## src/rtl/ram_write_front_pkg.sv

```systemverilog
// Shared definitions for the 32x4 memory-scan datapath: write-FSM encoding,
// default memory geometry and board clock constant.
package ram_write_front_pkg;

    typedef enum logic [1:0] {
        IDLE = 2'd0,
        REQ  = 2'd1,
        DONE = 2'd2
    } wr_state_e;

    localparam int RAM_ADDR_W = 5;
    localparam int RAM_DATA_W = 4;

    localparam int CLK_HZ          = 50_000_000;
    localparam int DEBOUNCE_10MS   = CLK_HZ / 100;

    localparam int DROP_W = 4;

    function automatic logic [DROP_W-1:0] sat_inc(input logic [DROP_W-1:0] v);
        return (&v) ? v : v + 1'b1;
    endfunction

endpackage

```

## src/rtl/ram_write_front_if.sv

```systemverilog
// Write-request handshake between the write front-end (master) and the scan
// controller (slave): request held with address/data until acknowledged.
interface ram_write_front_if
    import ram_write_front_pkg::*;
#(
    parameter int ADDR_W = RAM_ADDR_W,
    parameter int DATA_W = RAM_DATA_W
);
    logic              wr_req;
    logic [ADDR_W-1:0] wr_addr;
    logic [DATA_W-1:0] wr_data;
    logic              wr_ack;

    modport master (
        output wr_req,
        output wr_addr,
        output wr_data,
        input  wr_ack
    );

    modport slave (
        input  wr_req,
        input  wr_addr,
        input  wr_data,
        output wr_ack
    );
endinterface

```

## src/rtl/ram_write_front_debounce.sv

```systemverilog
// Pushbutton conditioner: 2-flop synchronizer, stability counter, stable level
// and a one-cycle pulse in the first cycle the stable level reads pressed.
module debounce #(
    parameter int DEBOUNCE_CYCLES = 500000
) (
    input  logic clk_i,
    input  logic rst_ni,
    input  logic btn_n_i,
    output logic btn_stable_o,
    output logic fall_o
);
    localparam int CW = (DEBOUNCE_CYCLES > 1) ? $clog2(DEBOUNCE_CYCLES) : 1;
    localparam logic [CW-1:0] CNT_LAST = CW'(DEBOUNCE_CYCLES - 1);

    logic [1:0]    sync_q;
    logic [CW-1:0] cnt_q, cnt_d;
    logic          stable_q, stable_d;
    logic          fall_q, fall_d;
    logic          btn_s;

    assign btn_s = sync_q[1];

    // The count only survives while the synced level disagrees with the
    // stable one, so any bounce back to the old level restarts it.
    always_comb begin
        cnt_d    = cnt_q;
        stable_d = stable_q;
        fall_d   = 1'b0;
        if (btn_s == stable_q) begin
            cnt_d = '0;
        end else if (cnt_q == CNT_LAST) begin
            cnt_d    = '0;
            stable_d = btn_s;
            fall_d   = ~btn_s;
        end else begin
            cnt_d = cnt_q + 1'b1;
        end
    end

    always_ff @(posedge clk_i or negedge rst_ni) begin
        if (!rst_ni) begin
            sync_q   <= 2'b11;
            cnt_q    <= '0;
            stable_q <= 1'b1;
            fall_q   <= 1'b0;
        end else begin
            sync_q   <= {sync_q[0], btn_n_i};
            cnt_q    <= cnt_d;
            stable_q <= stable_d;
            fall_q   <= fall_d;
        end
    end

    assign btn_stable_o = stable_q;
    assign fall_o       = fall_q;
endmodule

```

## src/rtl/ram_write_front.sv

```systemverilog
// Turns switches plus a debounced write button into one held write request
// per press; request stays up until the scan controller acks it.
module ram_write_front
    import ram_write_front_pkg::*;
#(
    parameter int DEBOUNCE_CYCLES = DEBOUNCE_10MS,
    parameter int ADDR_W          = RAM_ADDR_W,
    parameter int DATA_W          = RAM_DATA_W
) (
    input  logic                CLOCK_50,
    input  logic                KEY0,
    input  logic [ADDR_W-1:0]   sw_addr,
    input  logic [DATA_W-1:0]   sw_data,
    input  logic                sw_en,
    input  logic                wr_btn_n,
    ram_write_front_if.master   wr_if,
    output logic                busy,
    output logic [ADDR_W-1:0]   last_addr,
    output logic [DATA_W-1:0]   last_data,
    output logic [DROP_W-1:0]   drop_cnt
);
    logic [ADDR_W-1:0] addr_s1_q, addr_s2_q;
    logic [DATA_W-1:0] data_s1_q, data_s2_q;
    logic              en_s1_q, en_s2_q;

    logic btn_stable, btn_fall, press;

    wr_state_e         state_q, state_d;
    logic [ADDR_W-1:0] addr_q, addr_d;
    logic [DATA_W-1:0] data_q, data_d;
    logic [ADDR_W-1:0] last_addr_q, last_addr_d;
    logic [DATA_W-1:0] last_data_q, last_data_d;
    logic [DROP_W-1:0] drop_q, drop_d;

    debounce #(
        .DEBOUNCE_CYCLES (DEBOUNCE_CYCLES)
    ) u_debounce (
        .clk_i        (CLOCK_50),
        .rst_ni       (KEY0),
        .btn_n_i      (wr_btn_n),
        .btn_stable_o (btn_stable),
        .fall_o       (btn_fall)
    );

    assign press = btn_fall & ~btn_stable;

    always_ff @(posedge CLOCK_50 or negedge KEY0) begin
        if (!KEY0) begin
            addr_s1_q <= '0;
            addr_s2_q <= '0;
            data_s1_q <= '0;
            data_s2_q <= '0;
            en_s1_q   <= 1'b0;
            en_s2_q   <= 1'b0;
        end else begin
            addr_s1_q <= sw_addr;
            addr_s2_q <= addr_s1_q;
            data_s1_q <= sw_data;
            data_s2_q <= data_s1_q;
            en_s1_q   <= sw_en;
            en_s2_q   <= en_s1_q;
        end
    end

    // Presses outside IDLE are never queued; they only bump the drop count.
    always_comb begin
        state_d     = state_q;
        addr_d      = addr_q;
        data_d      = data_q;
        last_addr_d = last_addr_q;
        last_data_d = last_data_q;
        drop_d      = drop_q;
        unique case (state_q)
            IDLE: begin
                if (press && en_s2_q) begin
                    addr_d  = addr_s2_q;
                    data_d  = data_s2_q;
                    state_d = REQ;
                end
            end
            REQ: begin
                if (press) begin
                    drop_d = sat_inc(drop_q);
                end
                if (wr_if.wr_ack) begin
                    state_d = DONE;
                end
            end
            DONE: begin
                if (press) begin
                    drop_d = sat_inc(drop_q);
                end
                last_addr_d = addr_q;
                last_data_d = data_q;
                state_d     = IDLE;
            end
            default: state_d = IDLE;
        endcase
    end

    always_ff @(posedge CLOCK_50 or negedge KEY0) begin
        if (!KEY0) begin
            state_q     <= IDLE;
            addr_q      <= '0;
            data_q      <= '0;
            last_addr_q <= '0;
            last_data_q <= '0;
            drop_q      <= '0;
        end else begin
            state_q     <= state_d;
            addr_q      <= addr_d;
            data_q      <= data_d;
            last_addr_q <= last_addr_d;
            last_data_q <= last_data_d;
            drop_q      <= drop_d;
        end
    end

    assign wr_if.wr_req  = (state_q == REQ);
    assign wr_if.wr_addr = addr_q;
    assign wr_if.wr_data = data_q;
    assign busy          = (state_q != IDLE);
    assign last_addr     = last_addr_q;
    assign last_data     = last_data_q;
    assign drop_cnt      = drop_q;
endmodule

```

## src/flat_wrapper.sv

```systemverilog
// flat-port wrapper written by rule: the top's interface ports become plain ports
module ram_write_front_flat import ram_write_front_pkg::*;
#(
    parameter int DEBOUNCE_CYCLES = DEBOUNCE_10MS,
    parameter int ADDR_W          = RAM_ADDR_W,
    parameter int DATA_W          = RAM_DATA_W
)
  (CLOCK_50, KEY0, sw_addr, sw_data, sw_en, wr_btn_n, busy, last_addr, last_data, drop_cnt, wr_if_wr_req, wr_if_wr_addr, wr_if_wr_data, wr_if_wr_ack);
  ram_write_front_if #(.ADDR_W(ADDR_W), .DATA_W(DATA_W)) wr_if_i ();
  input  logic CLOCK_50;
  input  logic KEY0;
  input  logic [ADDR_W-1:0] sw_addr;
  input  logic [DATA_W-1:0] sw_data;
  input  logic sw_en;
  input  logic wr_btn_n;
  output logic busy;
  output logic [ADDR_W-1:0] last_addr;
  output logic [DATA_W-1:0] last_data;
  output logic [DROP_W-1:0] drop_cnt;
  output wire logic [$bits(wr_if_i.wr_req)-1:0] wr_if_wr_req;
  output wire logic [$bits(wr_if_i.wr_addr)-1:0] wr_if_wr_addr;
  output wire logic [$bits(wr_if_i.wr_data)-1:0] wr_if_wr_data;
  input wire logic [$bits(wr_if_i.wr_ack)-1:0] wr_if_wr_ack;
  assign wr_if_wr_req = wr_if_i.wr_req;
  assign wr_if_wr_addr = wr_if_i.wr_addr;
  assign wr_if_wr_data = wr_if_i.wr_data;
  assign wr_if_i.wr_ack = wr_if_wr_ack;
  ram_write_front #(.DEBOUNCE_CYCLES(DEBOUNCE_CYCLES), .ADDR_W(ADDR_W), .DATA_W(DATA_W)) u_core (.CLOCK_50(CLOCK_50), .KEY0(KEY0), .sw_addr(sw_addr), .sw_data(sw_data), .sw_en(sw_en), .wr_btn_n(wr_btn_n), .wr_if(wr_if_i), .busy(busy), .last_addr(last_addr), .last_data(last_data), .drop_cnt(drop_cnt));
endmodule
```

## config.mk

```make
export PLATFORM = asap7
export DESIGN_NAME = ram_write_front_flat
export DESIGN_NICKNAME = d
export VERILOG_FILES = /design/src/rtl/ram_write_front_pkg.sv /design/src/rtl/ram_write_front_if.sv /design/src/rtl/ram_write_front_debounce.sv /design/src/rtl/ram_write_front.sv /design/src/flat_wrapper.sv
export SDC_FILE = /design/constraint.sdc
export NUM_CORES = 1
export LEC_CHECK = 0
export BUFFER_PORTS_ARGS = -buffer_cell BUFx2_ASAP7_75t_R
export CORE_MARGIN = 1
export CORE_UTILIZATION = 62
export CORNER = TC
export CTS_CLUSTER_SIZE = 14
export DETAILED_ROUTE_END_ITERATION = 12
export PLACE_DENSITY_LB_ADDON = 0.12
export SLEW_MARGIN = 20
export SYNTH_ARGS = -nofsm -noshare
export SYNTH_HDL_FRONTEND = slang
export SYNTH_SLANG_ARGS = --single-unit
```

## constraint.sdc

```tcl
# times in ps, capacitances in fF
create_clock -name CLOCK_50 -period 380 [get_ports CLOCK_50]
set_input_delay 76 -clock CLOCK_50 [delete_from_list [all_inputs] [get_ports CLOCK_50]]
set_output_delay 76 -clock CLOCK_50 [all_outputs]
set_load 2 [all_outputs]
```

After elaboration in Yosys (flattened, before gate mapping)
Index checks and enable logic that the tools add are counted.

word-level totals
  logic and storage cells = 45
  input bits = 14
  flip-flop bits (word level) = 67

cells by class
  eq/ne operators = 6
  muxes and demuxes = 7
  reductions and logical operators = 9
  add/sub/neg operators = 2
  bitwise gates (word level) = 5

operators by type and width
  cell                     number
  $mux W19                 2
  $add A19 B1 Y19 const B  1
  $eq A19 B19 Y1 const B   1
  $reduce_and A2 Y1        3
  $add A4 B1 Y4 const B    1
  $mux W2                  2
  $ne A2 B1 Y1 const B     2
  $not A1 Y1               4
  $pmux W2 S2              1
  $reduce_and A4 Y1        1
  $reduce_and A3 Y1        1
  $eq A2 B1 Y1 const B     1
  $eq A2 B2 Y1 const B     1
  $logic_not A2 Y1         1
  $mux W1                  2
  $reduce_bool A2 Y1       1
  $reduce_or A2 Y1         1
  $and A1 B1 Y1            1
  $eq A1 B1 Y1             1
  $logic_and A1 B1 Y1      1

Depth between registers and ports, before layout
Gate-level depths: netlist (run 1).

  word-level depth = 5
  depth in mapped cells = 5

Modules after synthesis
From an unflattened synthesis (run 1), not the netlist that was laid out.

unflattened totals
  cells, all modules = 257
  area total of the unflattened synthesis = 41.261 um^2

modules (own cells, without submodules)
  module           instances  cells an instance  sequential area each (um^2)  area an instance (um^2)
  ram_write_front  1          144                16.680                       24.144
  debounce         1          113                8.719                        17.117

Least setup slack after synthesis (run 1)
Ideal clock, no wire load.

  kind = reg-to-reg
  start point = register u_core.u_debounce.cnt_q[0]
  end point = register u_core.u_debounce.cnt_q[11]
  setup time = 20.0 ps
  arrival = 245.8 ps
  slack = 114.3 ps
  clock period less this slack = 265.7 ps
  stages on the path, launching flop included = 6
  path buffers = 1
  path through = DFFASRHQNx1 OR5x1 BUFx6f OR4x1 OAI21x1 AND3x2

on the way
  longest elaborated chain between the ends = 3
  elaborated cells on any way between the ends = 4
  those cells by class = add/sub (1); eq/ne (1); mux (2)

ends and longest elaborated chain
  element                                                   RTL line                                                        RTL
  from (decl)                                               ram_write_front_debounce.sv:16                                  logic [CW-1:0] cnt_q, cnt_d;
  from (signal assigned)                                    ram_write_front_debounce.sv:48                                  cnt_q <= cnt_d;
  $add A19 B1 Y19 / $eq A19 B19 Y1 (equally long branches)  ram_write_front_debounce.sv:36, ram_write_front_debounce.sv:31
  $mux W19 *                                                ram_write_front_debounce.sv:31                                  end else if (cnt_q == CNT_LAST) begin
  $mux W19 *                                                ram_write_front_debounce.sv:29                                  if (btn_s == stable_q) begin
  named net u_core.u_debounce.cnt_d[11]                     ram_write_front_debounce.sv:16

The timed path passes the listed nets; every way through them passes the cells marked *.
A chain may end at the register's enable or synchronous reset.

Final worst setup path (run 1)
  start point = register u_core.state_q[0]
  end point = output wr_if_wr_req

on the way
  longest elaborated chain between the ends = 1

ends and longest elaborated chain
  element                 RTL line                RTL
  from (decl)             ram_write_front.sv:28   wr_state_e state_q, state_d;
  from (signal assigned)  ram_write_front.sv:110  state_q <= state_d;
  $eq A2 B1 Y1            ram_write_front.sv:119  assign wr_if.wr_req = (state_q == REQ);
  to (decl)               flat_wrapper.sv:20      output wire logic [$bits(wr_if_i.wr_req)-1:0] wr_if_wr_req;

Every way passes these cells.

==> results summary, run 1 <==
The H-tree was split into 3 levels. The worst hold-check path type is primary input to flip-flop. The final wirelength came out at 616 um. The highest attainable clock frequency came out at 3.07 GHz.

The overall routing resource usage is 8.08%. The floorplan die area came out at 103 um2. The total negative setup slack came out at 0 ps.

TritonCTS built the clock tree. Of the available clock period, the critical path in the final layout requires 85.7%. For this run, design rule violations remaining after detail routing come to 0. The final number of hold-violating endpoints is 0. By startpoint and endpoint, the worst setup path is classified as flip-flop to primary output. The area of the core came out at 63.4 um2. The die is 10.1 um wide.

In the routed layout, each cell is associated on average with a via count of 5.99. The overall power after layout is 0.272 mW. The initialized floorplan defines 29 standard-cell rows. The total standard cell area after synthesis came out at 41.1 um2.

The final setup violation count is 0. The required time at the worst-slack endpoint came out at 304 ps. For this run, the register share of the synthesized area comes to 61.8%. The clock sink total came out at 67. The maximum number of pins on one net before global-route repair is 42. At the placement stage, the worst setup path has a slack of 72.2 ps. Setup repair after global routing left no endpoint under its margin.

The tightest slew margin relative to the limit came out at 44.7%. The net count reported at finish is 374. The average cell area after synthesis came out at 0.164 um2. The total via count after detailed routing came out at 2534. After technology mapping, the gate count stands at 251. The number of buffers created by CTS came out at 9. In this run, synthesis produced a sequential element count of 67. In this run the power density over the cells is 5510 nW/um2.

The first global-routing pass estimated 1030 um of wire. The buffer type at the clock tree root is BUFx2. The number of global-route vias before repair came out at 2378.

The delay of the slowest cell on the worst path is 77 ps. The final design utilization came out at 77.9%. The total congestion overflow came out at 0. Of the cells placed in the final design, the portion with a size suffix greater than 1 is 26.6%. The number of antenna diodes in the final layout is 0. The routed length per placed instance came out at 1.46 um. On the critical path, the stage with the largest delay is an instance of DFFASRHQNx1. The least setup slack across all paths after layout is 54.3 ps.

Of the post-synthesis cell area, the dominant cell type holds 61.8%. The flow ran to the end, and the final reports show no timing, DRC or antenna violations. The number of distinct library cell variants in the gate-level netlist after synthesis is 29. The async set-or-reset flop fraction in the synthesized netlist came out at 100%. The endpoint kind of the worst setup timing path is a primary output.

The latest clock arrival within the worst-skew pair came out at 63 ps. The congestion estimate from routability-driven global placement came to 0.543. After legalization and detailed placement, the total HPWL measured 455 um.

Hold is met by 7.37 ps. The number of slew-limit violations in the final report came out at 0. The top cell types in the final layout, fill and taps aside, are DFFASRHQNx1 (67), TIEHIx1 (67), BUFx2 (50). After synthesis, the cell types taking the most area are DFFASRHQNx1 (62%), INVx1 (5.0%), OA21x2 (5.0%), NAND2x1 (3.8%), OR3x1 (3.6%). During I/O placement, the number of pins put on the boundary was 38. STA classifies the critical path startpoint as a flip-flop.

The signal on the critical path passes through INVx1, AND2x2, BUFx2. The static power due to leakage came out at 33.5 nW. The area growth from synthesis to layout came out at 20.1%.

The violation count after the first detailed-routing iteration came out at 50. IR analysis of the VDD net gives a maximum drop of 2060 uV. The chip height is 10.1 um. After clock tree synthesis, the clock-pin slew on the worst setup and hold paths is 35 ps. The number of maximum-capacitance violations came out at 0. The post-route antenna net violation count came out at 0. The minimum clock period is 326 ps.

On the final layout, the worst clock skew is 6.18 ps. The initial utilization of the core area, before any placement, comes to 64.8%. No sink is reached through more buffers than the 2 on the longest clock path. The first detailed-routing pass ran for 2 iterations. The predominant post-synthesis flop cell is DFFASRHQNx1. Of all cell types, the one taking the most synthesized area is DFFASRHQNx1. The largest fanout on the critical path is 12. The endpoint arrival time on the critical path came out at 250 ps. The number of buffers inserted by port buffering is 37. The transition time at the pin with the least slew margin came out at 177 ps. The number of warnings reported in the yosys synthesis log is 1.
-- kinds of logic after synthesis --
kind of cell | count (synthesis) | share of synthesized area, %
buffers and inverters | 56 | 6.81
DFF | 67 | 61.8
other | 1 | 0.106
xor gates and xnor gates | 7 | 2.80
and+or+nand+nor | 85 | 19.5
AOI/OAI and AO/OA | 35 | 9.01
-- cell usage after synthesis, types with 3 or more instances --
| master | number |
|---|---|
| OR2x2 | 4 |
| AO21x1 | 3 |
| BUFx2 | 7 |
| OAI21x1 | 9 |
| AND3x2 | 3 |
| AND2x2 | 3 |
| XOR2x2 | 3 |
| OA21x2 | 20 |
| NOR2x1 | 5 |
| INVx1 | 47 |
| AND3x1 | 12 |
| OR3x1 | 17 |
| OR5x1 | 3 |
| OR4x1 | 8 |
| AND5x1 | 3 |
| NAND2x1 | 18 |
| DFFASRHQNx1 | 67 |
| AND4x1 | 5 |
-- path summary, 6_finish.rpt --
path | from | endpoint | slack [ps] | cells past startpoint
worst max register to register | u_core.u_debounce.cnt_q[0]$_DFF_PN0_ | u_core.u_debounce.cnt_q[16]$_DFF_PN0_ | 63 | 4
min in group asynchronous | KEY0 | u_core.u_debounce.cnt_q[3]$_DFF_PN0_ | 41 | 1
max in group asynchronous | KEY0 | u_core.u_debounce.cnt_q[8]$_DFF_PN0_ | 236 | 2
worst max-delay path | u_core.state_q[0]$_DFFE_PN0P_ | wr_if_wr_req | 54 | 3
worst min-delay path | sw_data[1] | u_core.data_s1_q[1]$_DFF_PN0_ | 7 | 1
worst min register to register | u_core.addr_s1_q[3]$_DFF_PN0_ | u_core.addr_s2_q[3]$_DFF_PN0_ | 39 | 1
-- power by group --
part,internal (mW),switching [mW]
Combinational,0.00437,0.0114
Sequential,0.133,0.00235
Clock,0.0439,0.0765
-- registers in the layout, indices dropped and copies added (netlist names), 2 cells and up --
register and flops:
u_core.wr_if.wr_addr 5, u_core.last_addr 5, u_core.wr_if.wr_data 4, u_core.last_data 4, u_core.data_s2_q 4, u_core.u_debounce.sync_q 2, u_core.u_debounce.cnt_q 19, u_core.state_q 2
u_core.addr_s1_q 5, u_core.data_s1_q 4, u_core.drop_cnt 4, u_core.addr_s2_q 5
-- worst max-delay path, delay by kind of cell (launching register included) --
kind / cells / cell delay (ps)
and+or+nand+nor: 1 / 37
buffers and inverters: 2 / 72
DFF: 1 / 77
-- per-stage QoR --
| stage | area, um2 | cells |
|---|---|---|
| floorplan | 44.0 | 317 |
| detailed placement | 47.8 | 404 |
| global placement | 47.8 | 404 |
| global route | 49.4 | 423 |
| finish | 49.4 | 423 |
| CTS | 49.2 | 420 |
-- per-layer routing --
metal,GRT usage (%),vias up,wire length [um]
M1,-,965,-
M2,17.4,1371,204
M3,16.3,169,312
M4,3.08,29,77
M5,3.09,0,21
M6,0,0,0
M7,0,-,0
-- layout make-up --
class                           count  area, um2
Timing Repair Buffer               41       3.06
Clock inverter                      5      0.437
Tap cell                           58       1.69
Fill cell                         311       14.0
Sequential cell                    67       25.4
Multi-Input combinational cell    127       12.9
Inverter                           47       2.06
Tie cell                           67       2.93
Clock buffer                       11      0.933
-- timing repair --
action | 4_1_cts | 5_1_grt
setup buffers | 0 | 0
endpoints found under the hold margin | 0 | 3
gates resized for setup | 0 | 0
hold buffers | 0 | 3
Note: power is estimated with default switching activity, not from simulation.
==> run 2, diff against run 1 <==
--- a/config.mk
+++ b/config.mk
@@ -5,9 +5,10 @@
 export SDC_FILE = /design/constraint.sdc
 export NUM_CORES = 1
 export LEC_CHECK = 0
+export ABC_AREA = 1
 export BUFFER_PORTS_ARGS = -buffer_cell BUFx2_ASAP7_75t_R
 export CORE_MARGIN = 1
-export CORE_UTILIZATION = 62
+export CORE_UTILIZATION = 63
 export CORNER = TC
 export CTS_CLUSTER_SIZE = 14
 export DETAILED_ROUTE_END_ITERATION = 12
==> run 2 against run 1 <==
Against the previous run: worst hold slack better by 0.092 ps; core utilization up 0.19 points; global-route usage down 0.38 points; fmax up 12%; clock skew down 0.53 ps; flip-flop and latch count unchanged; non-clock buffer count up 4; largest cell class unchanged; largest power group unchanged.
==> results summary, run 2 <==
The routed length per placed instance came out at 1.32 um (-9.1%). The horizontal extent of the die came out at 10.2 um (+0.96%). The cell area after placement was 50.0 um2 (+4.7%). Setup repair after global routing left no endpoint under its margin. The post-layout instance count excluding filler cells is 457 (+8.0%).

The tightest slew margin relative to the limit came out at 49.7% (+5.0 points). The level count of the clock H-tree was 3 (unchanged). The largest fanout on the critical path is 5 (-7).

The final setup violation count came out at 0 (unchanged). The clock transition time at the flip-flop clock pins of the worst setup and hold paths came out at 34 ps (about the same). The total via count after detailed routing came out at 2488 (-1.8%).

The register with the most flip-flops in the final layout is u_core.u_debounce.cnt_q. The number of buffers inserted by port buffering came out at 37 (unchanged). The static power due to leakage is 34.0 nW (+1.5%).

The startpoint of the worst register-to-register path is u_core.u_debounce.cnt_q[0]$_DFF_PN0_. The initial standard-cell utilization of the core is 64.3% (-0.49 points). The total congestion overflow came out at 0 (unchanged). The number of inserted diodes is 0 (unchanged). The final design area excluding fillers came out at 51.9 um2 (+5.1%). In the synthesized netlist the dominant register cell turns out to be DFFASRHQNx1.

The post-CTS setup repair buffer count is 0 (unchanged). The flip-flop count of the largest register, all copies and words added came out at 19 (unchanged). The final wirelength is 605 um (-1.8%).

The number of flip-flops and latches in the synthesized netlist was 67 (unchanged). The share of post-route cells with drive strength above 1 was 23.9% (-2.6 points). The required time at the worst-slack endpoint came to 304 ps (about the same). The share of the clock period used by the worst path after layout came to 76.4% (-9.3 points).

The buffer type at the clock tree root is BUFx2. The number of maximum-capacitance violations came out at 0 (unchanged). STA classifies the critical path endpoint as a primary output.

The library cells used most frequently in the layout, excluding fill and tap cells, are DFFASRHQNx1 (67), TIEHIx1 (67), BUFx2 (54). The category of the most critical setup path is flip-flop to primary output. The routability congestion estimate from global placement is 0.557 (+2.7%). The floorplan die area came out at 105 um2 (+1.9%). The net count reported at finish is 406 (+8.6%). The count of placed standard cells including taps is 435 (+7.7%).

The routed via count divided by cell count is 5.44 (-9.1%). The M2 global-route usage came out at 17.8% (+0.36 points). The number of slew-limit violations in the final report came to 0 (unchanged).

The final number of hold-violating endpoints is 0 (unchanged). The number of warnings reported in the yosys synthesis log is 1 (unchanged). The async set-or-reset flop fraction in the synthesized netlist came out at 100% (unchanged).

The number of distinct library cell variants in the gate-level netlist after synthesis was 23 (-21%). The endpoint arrival time on the critical path is 214 ps (-35 ps). The clock sink total was 67 (unchanged).

The highest attainable clock frequency is 3.44 GHz (+12%). The global-route wire length before repair is 991 um (-3.5%). Sorting the synthesized cells by area gives the leading types as DFFASRHQNx1 (59%), NOR2x1 (7.0%), NAND2x1 (6.3%), INVx1 (5.4%), AO21x1 (2.9%). The final design utilization is 78.0% (+0.19 points). The global-route layer with the greatest usage is M2. The filler cell count in the final layout is 341 (+9.6%).

The number of cells produced by synthesis is 273 (+8.8%). The minimum hold slack was 7.47 ps (+0.0917 ps). The peak ir drop on the vdd network is 1950 uV (-5.4%).

The maximum number of pins on one net before global-route repair is 29 (-31%). The share of the synthesized area in the top cell type came out at 59.4% (-2.4 points). The worst hold path terminates at u_core.addr_s1_q[2]$_DFF_PN0_. The post-detailed-route DRC marker count came out at 0 (unchanged).

The area of the core came out at 66.5 um2 (+4.8%). The area growth from synthesis to layout came out at 21.3%. The routing usage on M3 is 13.6% (-2.7 points). The post-route antenna net violation count came out at 0 (unchanged). The count of cells along the worst hold path came to 1 (unchanged). The run finished with clean final reports. The maximum buffer depth of the clock tree is 2 (unchanged). The latest clock arrival within the worst-skew pair came out at 63 ps (about the same).

The chip height came out at 10.2 um (+0.96%). The worst reg2reg path depth came out at 8 (+4). The count of TritonRoute iterations in the first routing pass was 4 (+2). The half-perimeter wire length of the detailed placement result is 460 um (+0.97%). The sequential share of the synthesized area came out at 59.4% (-2.4 points). The violation count after the first detailed-routing iteration is 52 (+4.0%).

The average cell area after synthesis is 0.157 um2 (-4.3%). The total standard cell area after synthesis is 42.8 um2 (+4.0%). The internal reg-to-reg setup slack came to 106 ps (+43 ps).

The number of top-level design ports is 38 (unchanged). In this run the critical register-to-register path is captured at u_core.u_debounce.cnt_q[15]$_DFF_PN0_. The most used standard cell by instance count after synthesis is DFFASRHQNx1. The worst hold path startpoint is sw_addr[2]. The total negative setup slack is 0 ps (unchanged).

The commonest cells after synthesis are DFFASRHQNx1 (67), INVx1 (53), NOR2x1 (34), NAND2x1 (31), AO21x1 (14). The largest clock skew in the final design is 5.65 ps (-0.527 ps). The worst setup path is launched from a flip-flop. The number of cell rows came out at 30 (+3.4%).

Of all cell types, the one taking the most synthesized area is DFFASRHQNx1. The number of global-route vias before repair came to 2313 (-2.7%). The minimum clock period is 290 ps (-35.4 ps). The power density over the cells is 5310 nW/um2 (-3.5%). The path class of the tightest hold or removal check is primary input to flip-flop. The number of buffers created by CTS is 9 (unchanged).

The overall routing resource usage is 7.71% (-0.38 points). The global routing usage on M4 is 3.81% (+0.72 points). TritonCTS built the clock tree. The transition time at the pin with the least slew margin came out at 161 ps (-15.9 ps).
[run 2: changes by cell type in the layout (fill, tap and decap cells not counted), sizes merged, moves of 4 or more]
cell   before  now
NOR2        5   39
NAND2      18   35
OR3        18    1
AO21        3   14
AOI21       1   10
INV        52   61
OA21       20   11
OR4         8    1
BUF        52   57
AND4        6    2
NAND3       0    4
OAI21       9    5
OR2         4    0
[run 2: cell families (layout without fill, tap and decap cells)]
kind of cell           Yosys count  count (layout)  synth area share (%)
XOR/XNOR                         5               5                  1.87
buffers and inverters           60             118                  6.61
flip-flops                      67              67                  59.4
AND/OR/NAND/NOR                100             100                  22.5
AO/OA/AOI/OAI                   40              40                  9.58
other                            1              67                 0.102
[run 2: cell type report]
type,count,area (um2),area share (%)
Tie cell,67,2.93,5.65
Tap cell,60,1.75,3.37
Clock inverter,4,0.408,0.787
Clock buffer,12,1.01,1.94
Timing Repair Buffer,45,3.31,6.38
Sequential cell,67,25.4,48.9
Inverter,57,2.58,4.97
Multi-Input combinational cell,145,14.5,28.0
[run 2: through the flow]
stage / setup slack [ps] / power [mW]
2_1_floorplan: 136 / 0.148
3_3_place_gp: 116 / 0.156
3_5_place_dp: 110 / 0.156
4_1_cts: 87.8 / 0.275
5_1_grt: 80.9 / 0.285
6_report: 89.7 / 0.276
[run 2: metal layers]
metal	up-vias	routed length, um	part of all wire [%]
M5	0	23	3.8
M1	996	-	-
M2	1320	218	36
M6	0	0	0
M4	27	73	12
M3	145	289	48
M7	-	0	0
[run 2: worst max path at each step]
stage                                    startpoint                                     to  cells past startpoint
3_5_place_dp          u_core.state_q[0]$_DFFE_PN0P_         u_core.drop_cnt[1]$_DFFE_PN0P_                      6
3_3_place_gp          u_core.state_q[0]$_DFFE_PN0P_         u_core.drop_cnt[1]$_DFFE_PN0P_                      6
5_1_grt               u_core.state_q[1]$_DFFE_PN0P_                           wr_if_wr_req                      3
2_1_floorplan  u_core.u_debounce.cnt_q[0]$_DFF_PN0_  u_core.u_debounce.cnt_q[15]$_DFF_PN0_                      8
4_1_cts               u_core.state_q[1]$_DFFE_PN0P_                           wr_if_wr_req                      3
6_report              u_core.state_q[1]$_DFFE_PN0P_                           wr_if_wr_req                      3
[run 2: worst max-delay path, stage by stage, from the launching register on]
cell and delay, ps:
DFFASRHQNx1 85, INVx1 21, NOR2x1 18, BUFx2 28
[run 2: timing repair]
item	CTS	global route
hold buffers	0	6
gates resized for setup	0	0
endpoints found under the hold margin	0	6
[run 2: power by group]
part	leakage, nW	switching, mW	total, mW	internal, mW
registers	10.3	0.00229	0.135	0.133
clock network	1.57	0.0769	0.123	0.0462
logic	22.1	0.0125	0.0171	0.00460
==> run 3, diff against run 2 <==
--- a/config.mk
+++ b/config.mk
@@ -8,7 +8,7 @@
 export ABC_AREA = 1
 export BUFFER_PORTS_ARGS = -buffer_cell BUFx2_ASAP7_75t_R
 export CORE_MARGIN = 1
-export CORE_UTILIZATION = 63
+export CORE_UTILIZATION = 53
 export CORNER = TC
 export CTS_CLUSTER_SIZE = 14
 export DETAILED_ROUTE_END_ITERATION = 12
==> constraint.sdc (replaced) <==
# times in ps, capacitances in fF
create_clock -name CLOCK_50 -period 260 [get_ports CLOCK_50]
set_input_delay 52 -clock CLOCK_50 [delete_from_list [all_inputs] [get_ports CLOCK_50]]
set_output_delay 52 -clock CLOCK_50 [all_outputs]
set_load 2 [all_outputs]
==> run 3 against run 2 <==
Against the previous run: sequential share of layout area shrank 2.8 points; register-to-register slack lost 96 ps; wire length grew 2.0%; core utilization shrank 6.6 points; highest routed layer unchanged.
==> results summary, run 3 (synthesis results as in run 2) <==
The latest clock arrival within the worst-skew pair came out at 64 ps (about the same). The share of the clock period used by the worst path after layout came out at 96.1%. Counting flops per register, the top entry is u_core.u_debounce.cnt_q. The net count reported at finish was 440 (+8.4%).

The total congestion overflow is 0 (unchanged). After layout, the minimum clock period comes to 250 ps. The peak ir drop on the vdd network came out at 2510 uV (+29%). The worst reg2reg path depth was 7 (-1).

The share of post-route cells with drive strength above 1 is 29.9% (+6.0 points). The maximum buffer depth of the clock tree is 2 (unchanged). The footprint of the multi-input gates is 14.5 um2 (unchanged). The total negative setup slack is 0 ps (unchanged). The minimum hold slack came out at 5.46 ps (-2.01 ps). The chip height is 11.0 um (+7.3%). Leaving out fill and tap cells, the most frequent cell in the layout is BUFx2. The global-route wire length before repair is 1080 um (+8.6%). The largest fanout on the critical path came out at 8 (+3). The power density over the cells came out at 7490 nW/um2 (+41%). The routability congestion estimate from global placement is 0.528 (-5.3%). The worst setup path is launched from a flip-flop. The clock sink total came out at 67 (unchanged). The overall routing resource usage came out at 6.83% (-0.88 points). The number of cell rows was 32 (+6.7%).

The number of slew-limit violations in the final report was 0 (unchanged). The endpoint arrival time on the critical path came to 293 ps (+79 ps). The largest clock skew in the final design came to 7.08 ps (+1.43 ps). The number of maximum-capacitance violations was 0 (unchanged). The routed length per placed instance is 1.25 um (-5.8%).

The area of all sequential standard cells is 25.4 um2 (unchanged). The tightest slew margin relative to the limit came to 73.0% (+23 points). In this run the clock root is driven by a BUFx2. Static timing analysis puts the maximum clock frequency at 4.00 GHz. From synthesis to final layout, the design area changed by 28.6%.

The final wirelength is 617 um (+2.0%). The clock transition time at the flip-flop clock pins of the worst setup and hold paths came out at 37 ps (+3 ps). The transition time at the pin with the least slew margin is 86.4 ps (-74.7 ps). The level count of the clock H-tree is 3 (unchanged). The count of TritonRoute iterations in the first routing pass came out at 3 (-1).

The required time at the worst-slack endpoint is 303 ps (about the same). The violation count after the first detailed-routing iteration came to 66 (+27%). The number of global-route vias before repair was 2529 (+9.3%). The filler cell count in the final layout came out at 412 (+21%). The number of resized instances in the post-cts repair step is 0 (unchanged). TritonCTS built the clock tree.

The overall power after layout is 0.412 mW (+49%). The half-perimeter wire length of the detailed placement result came to 453 um (-1.5%). The category of the most critical setup path is flip-flop to flip-flop.

The final number of hold-violating endpoints came out at 0 (unchanged). The post-route antenna net violation count came out at 0 (unchanged). The initial standard-cell utilization of the core came out at 55.6% (-8.8 points). The routed via count divided by cell count is 5.29 (-2.8%). The maximum number of pins on one net before global-route repair was 50 (+72%).

The final setup violation count is 0 (unchanged). The total via count after detailed routing came out at 2620 (+5.3%). In the layout the commonest cells are BUFx2 (70), DFFASRHQNx1 (67), TIEHIx1 (67). The worst setup path is captured at a flip-flop. The least setup slack across all paths after layout is 10.0 ps (-79.7 ps).

The horizontal extent of the die came out at 11.0 um (+7.3%). The count of placed standard cells including taps came to 451 (+3.7%). The post-layout instance count excluding filler cells is 495 (+8.3%). In this run the worst hold path is classified as primary input to async pin. The flip-flop count of the largest register, all copies and words added is 19 (unchanged). The number of buffers inserted by port buffering came out at 37 (unchanged). The run finished with clean final reports.

The area of the core is 77.0 um2 (+16%). The floorplan die area came out at 121 um2 (+15%). The post-detailed-route DRC marker count is 0 (unchanged). The static power due to leakage came out at 38.6 nW (+13%). The number of top-level design ports is 38 (unchanged). The post-placement setup slack is 18.0 ps (-92.5 ps). The number of inserted diodes is 0 (unchanged). The number of buffers created by CTS came out at 9 (unchanged).
[run 3: cell types whose count changed in the layout (fill, tap and decap cells not counted), sizes merged]
cell     previous run  this run
BUF                57        89
CKINVDC             0         1
INV                61        62
[run 3: layout make-up]
type | instances | share of cell area [%]
clock buffers | 10 | 1.56
clock inverters | 6 | 1.41
inverters | 57 | 4.69
multi-input cells | 145 | 26.4
flip-flops and latches | 67 | 46.2
well taps | 64 | 3.39
tie cells | 67 | 5.33
repair buffers | 79 | 11.1
[run 3: where the power goes]
group	internal (mW)	switching, mW
Clock	0.0641	0.120
Sequential	0.194	0.00313
Combinational	0.0107	0.0194
[run 3: per-stage QoR]
stage,cell area [um2],util [%]
after CTS,54.6,71.0
after floorplan,45.7,-
final,55.0,71.4
after global placement,51.3,66.6
after detailed placement,51.3,66.6
after global routing,55.0,71.4
[run 3: worst max-delay path, cell delays in order, from the launching register on]
cell and delay (ps):
DFFASRHQNx1 78, NOR2x2 23, NAND2x2 25, NOR2x2 19, NAND2x2 29, BUFx3 28
OAI21x1 12, AOI21x1 13
[run 3: what timing repair did]
action / CTS / global route
endpoints found under the hold margin: 27 / 0
setup buffers: 0 / 4
hold buffers: 24 / 0
setup endpoints to repair: 0 / 2
[run 3: path summary, 6_finish.rpt]
| check | from | end | slack [ps] |
|---|---|---|---|
| max in group asynchronous | KEY0 | u_core.u_debounce.cnt_q[3]$_DFF_PN0_ | 159 |
| hold / removal | KEY0 | u_core.data_s1_q[1]$_DFF_PN0_ | 5 |
| setup reg to reg | u_core.u_debounce.cnt_q[1]$_DFF_PN0_ | u_core.u_debounce.cnt_q[14]$_DFF_PN0_ | 10 |
| setup / recovery | u_core.u_debounce.cnt_q[1]$_DFF_PN0_ | u_core.u_debounce.cnt_q[14]$_DFF_PN0_ | 10 |
| min in group CLOCK_50 | sw_addr[3] | u_core.addr_s1_q[3]$_DFF_PN0_ | 15 |
| hold reg to reg | u_core.data_s1_q[3]$_DFF_PN0_ | u_core.data_s2_q[3]$_DFF_PN0_ | 39 |
[run 3: per-layer routing]
layer | track usage (%) | share of wire (%) | wire length [um]
M7 | 0 | 0 | 0
M2 | 15.0 | 39 | 238
M6 | 0 | 0 | 0
M5 | 3.33 | 3.9 | 24
M4 | 1.92 | 7.0 | 43
M3 | 13.4 | 50 | 311
